`config.mk`:
```
export PLATFORM = asap7
export DESIGN_NAME = io_stage
export DESIGN_NICKNAME = d
export VERILOG_FILES = /design/src/rtl/io_stage.sv
export SDC_FILE = /design/constraint.sdc
export NUM_CORES = 1
export LEC_CHECK = 0
export BUFFER_PORTS_ARGS = -buffer_cell BUFx2_ASAP7_75t_R
export CORE_UTILIZATION = 38
export CORNER = BC
export CTS_CLUSTER_DIAMETER = 8
export DETAILED_ROUTE_END_ITERATION = 10
export SYNTH_ARGS = -nofsm -noshare
export SYNTH_HDL_FRONTEND = slang
export SYNTH_SLANG_ARGS = --single-unit
```
`constraint.sdc`:
```
# times in ps, capacitances in fF
create_clock -name clock -period 490 [get_ports clock]
set_input_delay 98 -clock clock [delete_from_list [all_inputs] [get_ports clock]]
set_output_delay 98 -clock clock [all_outputs]
set_load 2 [all_outputs]
```
`src/rtl/io_stage.sv`:
```
// Memory-response (IO) stage: merges load read data, owns HI/LO, and feeds WB
// plus the ID forwarding network. The pipeline bus packages live alongside.

package cpu_core_params;
  parameter int unsigned CPU_DATA_WIDTH = 32;
endpackage

package ex_stage_params;
  import cpu_core_params::*;

  typedef enum logic [2:0] {
    MemByte  = 3'd0,
    MemHalf  = 3'd1,
    MemWord  = 3'd2,
    MemLeft  = 3'd3,
    MemRight = 3'd4
  } MemIoType;

  typedef struct packed {
    logic [CPU_DATA_WIDTH-1:0]   program_count;
    logic [CPU_DATA_WIDTH-1:0]   alu_result;
    logic [4:0]                  destination_register;
    logic                        register_write;
    logic                        result_is_from_memory;
    MemIoType                    memory_io_type;
    logic                        memory_io_unsigned;
    logic [1:0]                  memory_address_final;
    logic                        result_high;
    logic                        result_low;
    logic                        high_low_write;
    logic                        multiply_valid;
    logic [2*CPU_DATA_WIDTH-1:0] multiply_result;
    logic                        divide_valid;
    logic                        divide_result_valid;
    logic [CPU_DATA_WIDTH-1:0]   divide_result;
    logic [CPU_DATA_WIDTH-1:0]   divide_remain;
  } EXToIOData;
endpackage

package io_stage_params;
  import cpu_core_params::*;

  typedef struct packed {
    logic                      valid;
    logic [CPU_DATA_WIDTH-1:0] program_count;
    logic [CPU_DATA_WIDTH-1:0] final_result;
    logic [4:0]                register_file_address;
    logic                      register_file_write_enabled;
    logic [3:0]                register_file_write_strobe;
  } IOToWBData;

  typedef struct packed {
    logic                      valid;
    logic [4:0]                write_register;
    logic [3:0]                write_strobe;
    logic [CPU_DATA_WIDTH-1:0] write_data;
    logic                      previous_valid;
    logic [4:0]                previous_write_register;
    logic [CPU_DATA_WIDTH-1:0] previous_write_data;
  } IOToIDBackPassData;
endpackage

module io_stage
  import cpu_core_params::*;
  import ex_stage_params::*;
  import io_stage_params::*;
(
  input  logic                      clock,
  input  logic                      reset_n,
  input  logic                      ex_to_io_valid,
  input  EXToIOData                 ex_to_io_bus,
  output logic                      io_allowin,
  input  logic [CPU_DATA_WIDTH-1:0] data_sram_rdata,
  input  logic                      wb_allowin,
  output logic                      io_to_wb_valid,
  output IOToWBData                 io_to_wb_bus,
  output IOToIDBackPassData         io_to_id_back_pass
);

  logic                      io_valid_q, io_valid_d;
  EXToIOData                 io_data_q, io_data_d;
  logic [CPU_DATA_WIDTH-1:0] hi_q, hi_d;
  logic [CPU_DATA_WIDTH-1:0] lo_q, lo_d;
  logic                      prev_valid_q, prev_valid_d;
  logic [4:0]                prev_reg_q, prev_reg_d;
  logic [CPU_DATA_WIDTH-1:0] prev_data_q, prev_data_d;

  logic                      io_ready_go;
  logic                      fire;
  logic [CPU_DATA_WIDTH-1:0] load_data;
  logic [3:0]                load_strobe;
  logic [CPU_DATA_WIDTH-1:0] final_result;
  logic [3:0]                write_strobe;
  logic [7:0]                byte_sel;
  logic [15:0]               half_sel;
  logic [1:0]                addr_n;

  // Read data arrives in the same cycle the load is held, so IO never waits.
  assign io_ready_go    = 1'b1;
  assign io_allowin     = !io_valid_q || (io_ready_go && wb_allowin);
  assign io_to_wb_valid = io_valid_q && io_ready_go;
  assign fire           = io_to_wb_valid && wb_allowin;

  always_comb begin
    io_valid_d = io_valid_q;
    io_data_d  = io_data_q;
    if (io_allowin) begin
      io_valid_d = ex_to_io_valid;
    end
    if (io_allowin && ex_to_io_valid) begin
      io_data_d = ex_to_io_bus;
    end
  end

  // Little-endian lane extraction for the load merge.
  assign addr_n   = io_data_q.memory_address_final;
  assign byte_sel = 8'(data_sram_rdata >> {addr_n, 3'b000});
  assign half_sel = addr_n[1] ? data_sram_rdata[31:16] : data_sram_rdata[15:0];

  always_comb begin
    load_data   = data_sram_rdata;
    load_strobe = 4'b1111;
    case (io_data_q.memory_io_type)
      MemByte: begin
        load_data = io_data_q.memory_io_unsigned ? {24'd0, byte_sel}
                                                 : {{24{byte_sel[7]}}, byte_sel};
      end
      MemHalf: begin
        load_data = io_data_q.memory_io_unsigned ? {16'd0, half_sel}
                                                 : {{16{half_sel[15]}}, half_sel};
      end
      MemLeft: begin
        load_data   = data_sram_rdata << {(2'd3 - addr_n), 3'b000};
        load_strobe = 4'b1111 << (2'd3 - addr_n);
      end
      MemRight: begin
        load_data   = data_sram_rdata >> {addr_n, 3'b000};
        load_strobe = 4'b1111 >> addr_n;
      end
      default: begin
        load_data   = data_sram_rdata;
        load_strobe = 4'b1111;
      end
    endcase
  end

  always_comb begin
    final_result = io_data_q.alu_result;
    write_strobe = 4'b1111;
    if (io_data_q.result_high && !io_data_q.high_low_write) begin
      final_result = hi_q;
    end else if (io_data_q.result_low && !io_data_q.high_low_write) begin
      final_result = lo_q;
    end else if (io_data_q.result_is_from_memory) begin
      final_result = load_data;
      write_strobe = load_strobe;
    end
  end

  // HI/LO commit only when the writer retires, so a stalled writer leaves them intact.
  always_comb begin
    hi_d = hi_q;
    lo_d = lo_q;
    if (fire) begin
      if (io_data_q.multiply_valid) begin
        hi_d = io_data_q.multiply_result[63:32];
        lo_d = io_data_q.multiply_result[31:0];
      end else if (io_data_q.divide_valid && io_data_q.divide_result_valid) begin
        lo_d = io_data_q.divide_result;
        hi_d = io_data_q.divide_remain;
      end else if (io_data_q.high_low_write && io_data_q.result_high) begin
        hi_d = io_data_q.alu_result;
      end else if (io_data_q.high_low_write && io_data_q.result_low) begin
        lo_d = io_data_q.alu_result;
      end
    end
  end

  always_comb begin
    prev_valid_d = 1'b0;
    prev_reg_d   = prev_reg_q;
    prev_data_d  = prev_data_q;
    if (fire) begin
      prev_valid_d = io_data_q.register_write;
      prev_reg_d   = io_data_q.destination_register;
      prev_data_d  = final_result;
    end
  end

  always_ff @(posedge clock) begin
    if (!reset_n) begin
      io_valid_q   <= 1'b0;
      io_data_q    <= '0;
      hi_q         <= '0;
      lo_q         <= '0;
      prev_valid_q <= 1'b0;
      prev_reg_q   <= '0;
      prev_data_q  <= '0;
    end else begin
      io_valid_q   <= io_valid_d;
      io_data_q    <= io_data_d;
      hi_q         <= hi_d;
      lo_q         <= lo_d;
      prev_valid_q <= prev_valid_d;
      prev_reg_q   <= prev_reg_d;
      prev_data_q  <= prev_data_d;
    end
  end

  always_comb begin
    io_to_wb_bus.valid                       = io_to_wb_valid;
    io_to_wb_bus.program_count               = io_data_q.program_count;
    io_to_wb_bus.final_result                = final_result;
    io_to_wb_bus.register_file_address       = io_data_q.destination_register;
    io_to_wb_bus.register_file_write_enabled = io_data_q.register_write;
    io_to_wb_bus.register_file_write_strobe  = write_strobe;
  end

  always_comb begin
    io_to_id_back_pass.valid                   = io_valid_q && io_data_q.register_write;
    io_to_id_back_pass.write_register          = io_data_q.destination_register;
    io_to_id_back_pass.write_strobe            = write_strobe;
    io_to_id_back_pass.write_data              = final_result;
    io_to_id_back_pass.previous_valid          = prev_valid_q;
    io_to_id_back_pass.previous_write_register = prev_reg_q;
    io_to_id_back_pass.previous_write_data     = prev_data_q;
  end

endmodule

```
==> results.yml, run 1 <==
timing:
  skew_ps: 11.7
  fmax_mhz: 2120
  rsz0062_at_grt: "no"
  finalWorstPathRequiredPeriod_ps: 471
  setup_viol: 0
  fin_crit_sh_pct: 96.2
  hold_slack_ps: 38.4
  finalSetupTns_ps: 0
  relSlewSlack_pct: 21.9
  worstMarginPinSlew_ps: 250
  hold_viol_final: 0
  maxSlewViolCount: 0
placed_design:
  dp_hpwl_um: 5680
  gp_congestion: 0.636
  io_buffers: 403
  dpl-instance-area_um2: 265
die:
  pin_count: 404
  dieArea_um2: 751
  core_um2: 636
  die_h_um: 27.4
  rows: 93
  die_w_um: 27.4
  initial_core_util_pct: 38.5
detailed_routing:
  wl_um: 7640
  via_per_inst: 8.23
  first_iter_violations: 567
  vias: 19740
  wire_per_inst_um: 3.19
  drc_errors: 0
  ant_nets: 0
  first_pass_iters: 4
hold_path:
  min_from: "ex_to_io_bus[1]"
  min_to: "io_data_q[1]"
  hold_depth: 2
  min_path_type: "primary input to flip-flop"
global_routing:
  grt_usage_pct: 11.7
  grt_pass1_vias: 17134
  grt_max_degree: 112
  grt_first_pass_wirelength_um: 10900
  grt_overflow_total: 0
worst_setup_path:
  worstRegToRegCells: 4
  end_kind: "primary output"
  worstPathRequired_ps: 392
  r2r_slack_ps: 159
  cp.arrival_ps: 373
  crit_path_start: "addr_n[0]"
  worstPathMaxFanout: 40
  start_kind: "flip-flop"
  crit_path_cell_trace: "BUFx3 > INVx3 > AO21x1 > AO22x2 > AO221x2 > OA22x2 > BUFx2"
  worstReg2RegEnd: "hi_q[8]"
  timing.rr.start: "io_valid_q"
  slowest_delay_ps: 49
  path_class: "flip-flop to primary output"
  critPathSlowestCell: "INVx3"
power_and_ir_drop:
  seq_power_share_pct: 38.6
  power.switching_uw: 846
  ir_drop_uv: 3420
  power.density_mw_per_mm2: 10300
  p_int_mw: 2.02
  p_total_mw: 2.87
  p_leak_nw: 171
  power_frac_comb_pct: 23.0
  sw_frac_of_total_pct: 29.5
  clock_power_share_pct: 38.4
clock_network:
  cts_tree: "done"
  numCtsBuffers: 28
  cts.sinks: 314
  ctsHtreeMaxLevel: 1
  postCtsSetupRepairBufs: 0
  clk_pin_slew_ps: 14
  clock_path_buffers: 3
  clockRootBuffer: "BUFx8"
  clk_latency_ps: 79
logic_synthesis:
  yosysWarningCount: 1
  postSynthAreaPerCell_um2: 0.126
  synth_nets: 2190
  seq_area_frac_synth_pct: 37.3
  synthFlopType: "DFFHQNx1"
  syn_inst: 1943
  ys_async_sr_fraction_pct: 0
  synth_seq_cells: 314
  synth_cell_types: 35
  synth_area_um2: 245
cells_and_area:
  drive_above_1_share_pct: 45.4
  layout.nets: 2391
  syn2layout_area_growth_pct: 13.8
  mostFrequentLayoutCells: "BUFx2 (403), DFFHQNx1 (313), OA211x2 (293), NAND2x1 (236), AO21x1 (200)"
  fin_util_pct: 43.9
  n_antenna_cell: 0
  final_common_cell: "BUFx2"
  finish.instance_area_um2: 279
flow_run:
  maxCapViolations: 0
status:
  status: "finished clean"
-- area by class of cell --
type / count / area (µm²)
repair buffers: 433 / 32.6
clock buffers: 38 / 10.7
fillers: 3272 / 357
multi-input cells: 1255 / 129
inverters: 112 / 4.94
flip-flops and latches: 314 / 91.6
clock inverters: 14 / 2.92
well taps: 233 / 6.79
-- cell families after synthesis --
| family | after synthesis | synth area share [%] |
|---|---|---|
| compound gates | 769 | 35.1 |
| buf+inv | 374 | 9.95 |
| flops | 314 | 37.3 |
| simple gates | 486 | 17.6 |
-- registers in the layout, indices dropped and copies added (netlist names) --
name and cells:
lo_q 32, io_data_q 171, addr_n 2, prev_reg_q 5, hi_q 32, io_to_id_back_pass 5
prev_data_q 32, io_valid_q 1, prev_valid_q 1, io_to_wb_bus 33
-- cell usage after synthesis (all sizes together) (2+ instances only) --
cell	instances	area share, %
AND2	77	2.8
AND3	50	1.8
AND4	7	0.29
AO21	203	7.2
AO211	5	0.48
AO22	9	0.49
AO221	27	1.6
AO222	4	0.29
AO32	17	0.81
AOI21	85	4.0
AOI211	14	1.0
AOI22	2	0.12
BUF	262	7.9
DFFHQN	314	37
INV	112	2.0
NAND2	237	8.5
NOR2	79	2.8
OA21	80	3.3
OA211	293	14
OA22	18	1.1
OA31	3	0.27
OAI21	8	0.38
OR2	8	0.29
OR3	10	0.36
OR4	12	0.50
OR5	5	0.24
-- metrics by stage --
| step | cells | worst slack (ps) |
|---|---|---|
| after global routing | 2399 | 10.0 |
| final | 2399 | 18.7 |
| after CTS | 2398 | 17.0 |
| after floorplan | 1943 | 140 |
| after detailed placement | 2346 | 97.7 |
| after global placement | 2346 | 97.9 |
-- worst max-delay path: cells and delay by family, from the launching register on --
kind | cells | cell delay [ps]
AO/OA/AOI/OAI | 4 | 142
buffers and inverters | 3 | 99
flip-flops | 1 | 36
-- power by group through the flow --
stage	clock (mW)	combinational [mW]	sequential [mW]
floorplan	0	0.516	1.12
global placement	0	0.651	1.14
detailed placement	0	0.653	1.13
CTS	1.11	0.655	1.11
global route	1.14	0.685	1.11
finish	1.10	0.659	1.11
-- worst max path at each step --
stage / slack, ps / end
6_report: 19 / io_to_id_back_pass[57]
5_1_grt: 10 / io_to_id_back_pass[61]
4_1_cts: 17 / io_to_id_back_pass[57]
3_5_place_dp: 98 / io_to_id_back_pass[57]
3_3_place_gp: 98 / io_to_id_back_pass[67]
2_1_floorplan: 140 / io_to_wb_bus[27]
-- layer usage --
layer | GRT usage, % | routed length (µm) | vias to the layer above
M1 | - | - | 7205
M2 | 29.3 | 3140 | 10710
M3 | 20.4 | 3210 | 1521
M4 | 4.32 | 915 | 296
M5 | 3.56 | 370 | 8
M6 | 0 | 8 | 0
M7 | 0 | 0 | -
-- repair_timing --
| action | in CTS | in global routing |
|---|---|---|
| gates resized for setup | 0 | 1 |
| setup endpoints to repair | 0 | 20 |
| hold buffers | 0 | 0 |
Power figures use the tool's default switching activity.
==> run 2, diff against run 1 <==
ABC_AREA = 1   (was default)
SLEW_MARGIN = 20   (was default)
==> results.yml, run 2 <==
status:
  status: "finished clean"
global_routing:
  grt_first_pass_wirelength_um: 10600
  grt_usage_pct: 11.0
  grt_overflow_total: 0
  grt_pass1_vias: 17325
  grt_max_degree: 136
worst_setup_path:
  end_kind: "primary output"
  worstPathMaxFanout: 58
  start_kind: "flip-flop"
  path_class: "flip-flop to primary output"
  worstPathRequired_ps: 392
  cp.arrival_ps: 388
clock_network:
  clk_latency_ps: 78
  numCtsBuffers: 27
  postCtsSetupRepairBufs: 0
  clk_pin_slew_ps: 13
  clock_path_buffers: 3
  clockRootBuffer: "BUFx8"
  ctsHtreeMaxLevel: 1
  cts.sinks: 314
  cts_tree: "done"
detailed_routing:
  first_iter_violations: 533
  vias: 19722
  first_pass_iters: 5
  wire_per_inst_um: 2.89
  drc_errors: 0
  wl_um: 7430
  via_per_inst: 7.68
  ant_nets: 0
logic_synthesis:
  seq_area_frac_synth_pct: 35.8
  synthTopCellsByArea: "DFFHQNx1 (36%), NAND2x1 (12%), OA211x2 (11%)"
  postSynthAreaPerCell_um2: 0.122
  syn_inst: 2095
  synth_top_area_cell: "DFFHQNx1"
  synth_seq_cells: 314
  synth_nets: 2342
  synth_most_common_cell: "NAND2x1"
  synth_area_um2: 255
  ys_async_sr_fraction_pct: 0
  synth_cell_types: 32
  synth_top_area_share_pct: 35.8
  ys_top_cells_by_count: "NAND2x1 (356), DFFHQNx1 (314), OA211x2 (246)"
  yosysWarningCount: 1
  synthFlopType: "DFFHQNx1"
die:
  core_um2: 663
  die_w_um: 27.9
  pin_count: 404
  rows: 95
  die_h_um: 27.9
  dieArea_um2: 780
  initial_core_util_pct: 38.5
cells_and_area:
  largest_reg_flops: 171
  multiInputGateArea_um2: 136
  largest-register: "io_data_q"
  fin_util_pct: 43.7
  stdcell_count: 2568
  drive_above_1_share_pct: 37.5
  layout.nets: 2556
  seq_area_um2: 91.6
  syn2layout_area_growth_pct: 13.5
  n_antenna_cell: 0
  final.fill_count: 3466
  mostFrequentLayoutCells: "BUFx2 (403), NAND2x1 (355), DFFHQNx1 (312), OA211x2 (246), INVx1 (187)"
  final_common_cell: "BUFx2"
power_and_ir_drop:
  p_leak_nw: 174
  power.density_mw_per_mm2: 9870
  ir_drop_uv: 4280
  p_total_mw: 2.86
timing:
  rsz0062_at_grt: "no"
  hold_viol_final: 0
  relSlewSlack_pct: 27.2
  worstMarginPinSlew_ps: 233
  setup_viol: 0
  finalWorstPathRequiredPeriod_ps: 486
  finalSetupTns_ps: 0
  fin_crit_sh_pct: 99.2
  skew_ps: 9.03
  fmax_mhz: 2060
  hold_slack_ps: 29.9
  maxSlewViolCount: 0
placed_design:
  io_buffers: 403
  dp_cells: 2517
  dp_hpwl_um: 5580
  gp_congestion: 0.606
hold_path:
  min_path_type: "primary input to flip-flop"
flow_run:
  maxCapViolations: 0
-- run 2: layout make-up --
| type | count | share of cell area, % |
|---|---|---|
| clock inverters | 16 | 1.24 |
| inverters | 198 | 3.06 |
| well taps | 238 | 2.39 |
| multi-input cells | 1331 | 46.9 |
| repair buffers | 437 | 11.4 |
| clock buffers | 34 | 3.38 |
| flip-flops and latches | 314 | 31.6 |
-- run 2: worst max-delay path: stages (launching register included) --
cell,delay (ps)
DFFHQNx2,43
BUFx5,34
AND2x4,40
NOR2x1,9
NOR2x1,13
NAND2x1,17
NAND2x2,22
INVx2,26
AOI21x1,14
OAI21x1,15
INVx1,11
BUFx2,17
-- run 2: where the power goes --
part | switching (mW) | total, mW | internal [mW]
registers | 0.0561 | 1.10 | 1.05
clock network | 0.468 | 1.08 | 0.610
logic | 0.375 | 0.679 | 0.304
total | 0.899 | 2.86 | 1.96
-- run 2: cells by family (layout without fill, tap and decap cells) --
family                 after synthesis  count (layout)  synth area share (%)
AOI/OAI and AO/OA                  748             748                  32.3
buffers and inverters              450             685                  11.0
DFF                                314             314                  35.8
and+or+nand+nor                    583             583                  20.9
-- run 2: path summary, 6_finish.rpt --
path	from	to	slack, ps	cells past startpoint
worst min register to register	hi_q[2]	prev_data_q[2]	45	3
worst max-delay path	addr_n[1]	io_to_wb_bus[37]	4	11
worst max register to register	io_data_q[64]	lo_q[4]	145	8
worst min-delay path	wb_allowin	prev_valid_q	30	2
-- run 2: per-stage QoR --
step                setup WS [ps]  instance area, µm²
global route                0.982                 290
finish                       4.09                 290
CTS                          1.06                 289
floorplan                     158                 255
global placement             91.5                 276
detailed placement           85.7                 276
-- run 2: routing by layer --
layer	up-vias	global-route usage [%]	wire length (µm)
M5	0	3.20	412
M2	10751	29.3	3210
M3	1268	18.4	3010
M7	-	0	0
M6	0	0	0
M1	7389	-	-
M4	314	3.92	797
-- run 2: repair_timing --
action                                 CTS  global route
endpoints found under the hold margin    0             0
setup endpoints to repair                0            32
hold buffers                             0             0
gates resized for setup                  0             5
==> run 3, diff against run 2 <==
CORE_UTILIZATION = 40   (was 38)
==> results.yml, run 3 (synthesis gave the netlist of run 2 again) <==
worst_setup_path:
  start_kind: "flip-flop"
  worstPathMaxFanout: 34
  r2r_slack_ps: 180
  cpMostUsedCell: "NAND2x1"
  worstRegToRegCells: 8
  crit_path_cell_trace: "BUFx3 > NAND2x1 > AOI21x1 > OAI21x1 > NAND2x1 > OAI21x1 > NAND2x1 > AOI22x1 > INVx1 > BUFx2"
  cp.arrival_ps: 376
  end_kind: "primary output"
  endpoint: "io_to_wb_bus[13]"
  slowest_delay_ps: 70
  worstReg2RegEnd: "hi_q[16]"
  path_class: "flip-flop to primary output"
  critPathSlowestCell: "DFFHQNx2"
  worstPathRequired_ps: 392
  timing.rr.start: "io_data_q[64]"
  crit_path_start: "addr_n[0]"
clock_network:
  cts.repair.resized: 0
  cts.sinks: 314
  clock_path_buffers: 3
  cts-hold-fix-buffers: 0
  ctsHtreeMaxLevel: 1
  clk_latency_ps: 76
  postCtsSetupRepairBufs: 0
  clockRootBuffer: "BUFx8"
  cts_tree: "done"
  clk_pin_slew_ps: 13
  numCtsBuffers: 28
cells_and_area:
  multiInputGateArea_um2: 136
  final_common_cell: "BUFx2"
  drive_above_1_share_pct: 37.5
  fin_util_pct: 45.9
  final.fill_count: 3318
  n_antenna_cell: 0
  largest_reg_flops: 171
  mostFrequentLayoutCells: "BUFx2 (403), NAND2x1 (356), DFFHQNx1 (312), OA211x2 (246), INVx1 (187)"
  syn2layout_area_growth_pct: 13.8
  seq_area_um2: 91.6
  layout.nets: 2560
  largest-register: "io_data_q"
power_and_ir_drop:
  ir_drop_uv: 3460
  power.switching_uw: 907
  seq_power_share_pct: 37.7
  p_leak_nw: 175
  sw_frac_of_total_pct: 30.9
  clock_power_share_pct: 39.0
  power.density_mw_per_mm2: 10100
  p_int_mw: 2.03
  power_frac_comb_pct: 23.2
  p_total_mw: 2.93
timing:
  skew_ps: 9.72
  maxSlewViolCount: 0
  setup_viol: 0
  relSlewSlack_pct: 42.9
  finalWorstPathRequiredPeriod_ps: 474
  hold_viol_final: 0
  finalSetupTns_ps: 0
  worstMarginPinSlew_ps: 183
  fmax_mhz: 2110
  rsz0062_at_grt: "no"
  fin_crit_sh_pct: 96.7
status:
  status: "finished clean"
global_routing:
  grt_first_pass_wirelength_um: 10800
  grt_usage_pct: 11.8
  grt_max_degree: 100
  grtUsagem4_pct: 4.37
  busiest_layer: "M2"
  grtUsagem2_pct: 29.6
  grt_pass1_vias: 17645
  grt_overflow_total: 0
  grt_util_m3_pct: 20.7
hold_path:
  min_path_type: "primary input to flip-flop"
  hold_depth: 2
  min_from: "wb_allowin"
die:
  dieArea_um2: 744
  rows: 93
  die_h_um: 27.3
  die_w_um: 27.3
  initial_core_util_pct: 40.3
  pin_count: 404
  core_um2: 633
detailed_routing:
  vias: 19788
  via_per_inst: 7.71
  ant_nets: 0
  wl_um: 7550
  first_iter_violations: 524
  wire_per_inst_um: 2.94
  first_pass_iters: 4
  drc_errors: 0
placed_design:
  io_buffers: 403
  gp_congestion: 0.618
  dp_hpwl_um: 5810
flow_run:
  maxCapViolations: 0
run 3: cell count changes in the layout (fill, tap and decap cells not counted), moves of 2 or more:
cell / delta
INVx3: -2
BUFx4f: +2
INVx5: -2
CKINVDCx5p33: -2
CKINVDCx8: +2
BUFx3: +5
run 3: worst max-delay path: cells and delay by family, from the launching register on:
kind                   cells  cell delay, ps
flip-flops                 1              70
AO/OA/AOI/OAI              4              60
AND/OR/NAND/NOR            3              59
buffers and inverters      3              72
run 3: per-stage QoR:
stage	worst slack, ps	hold WS, ps	instance area (µm²)	instances
after global routing	7.55	31.0	291	2568
after floorplan	158	43.2	255	2095
after detailed placement	107	45.1	276	2516
after global placement	112	45.3	276	2516
final	16.1	34.4	291	2568
after CTS	22.2	29.1	291	2568
run 3: routing by layer:
metal	wire length (µm)	part of all wire, %
M6	0	0
M7	0	0
M2	3110	41
M5	364	4.8
M3	3180	42
M4	894	12
run 3: how the worst min path moves through the flow:
stage and end:
2_1_floorplan lo_q[3], 3_3_place_gp prev_data_q[24], 3_5_place_dp lo_q[3], 4_1_cts prev_valid_q, 5_1_grt prev_valid_q, 6_report prev_valid_q
run 3: cell type report:
| class | count | area share [%] |
|---|---|---|
| Inverter | 198 | 3.05 |
| Tap cell | 233 | 2.34 |
| Sequential cell | 314 | 31.5 |
| Multi-Input combinational cell | 1331 | 46.7 |
| Timing Repair Buffer | 440 | 11.4 |
| Clock buffer | 39 | 3.82 |
| Clock inverter | 13 | 1.20 |
run 3: power by group through the flow:
| stage | Clock (mW) | Combinational, mW | Sequential, mW |
|---|---|---|---|
| 5_1_grt | 1.18 | 0.709 | 1.11 |
| 2_1_floorplan | 0 | 0.544 | 1.12 |
| 4_1_cts | 1.15 | 0.679 | 1.11 |
| 3_3_place_gp | 0 | 0.675 | 1.13 |
| 6_report | 1.14 | 0.682 | 1.11 |
| 3_5_place_dp | 0 | 0.677 | 1.13 |
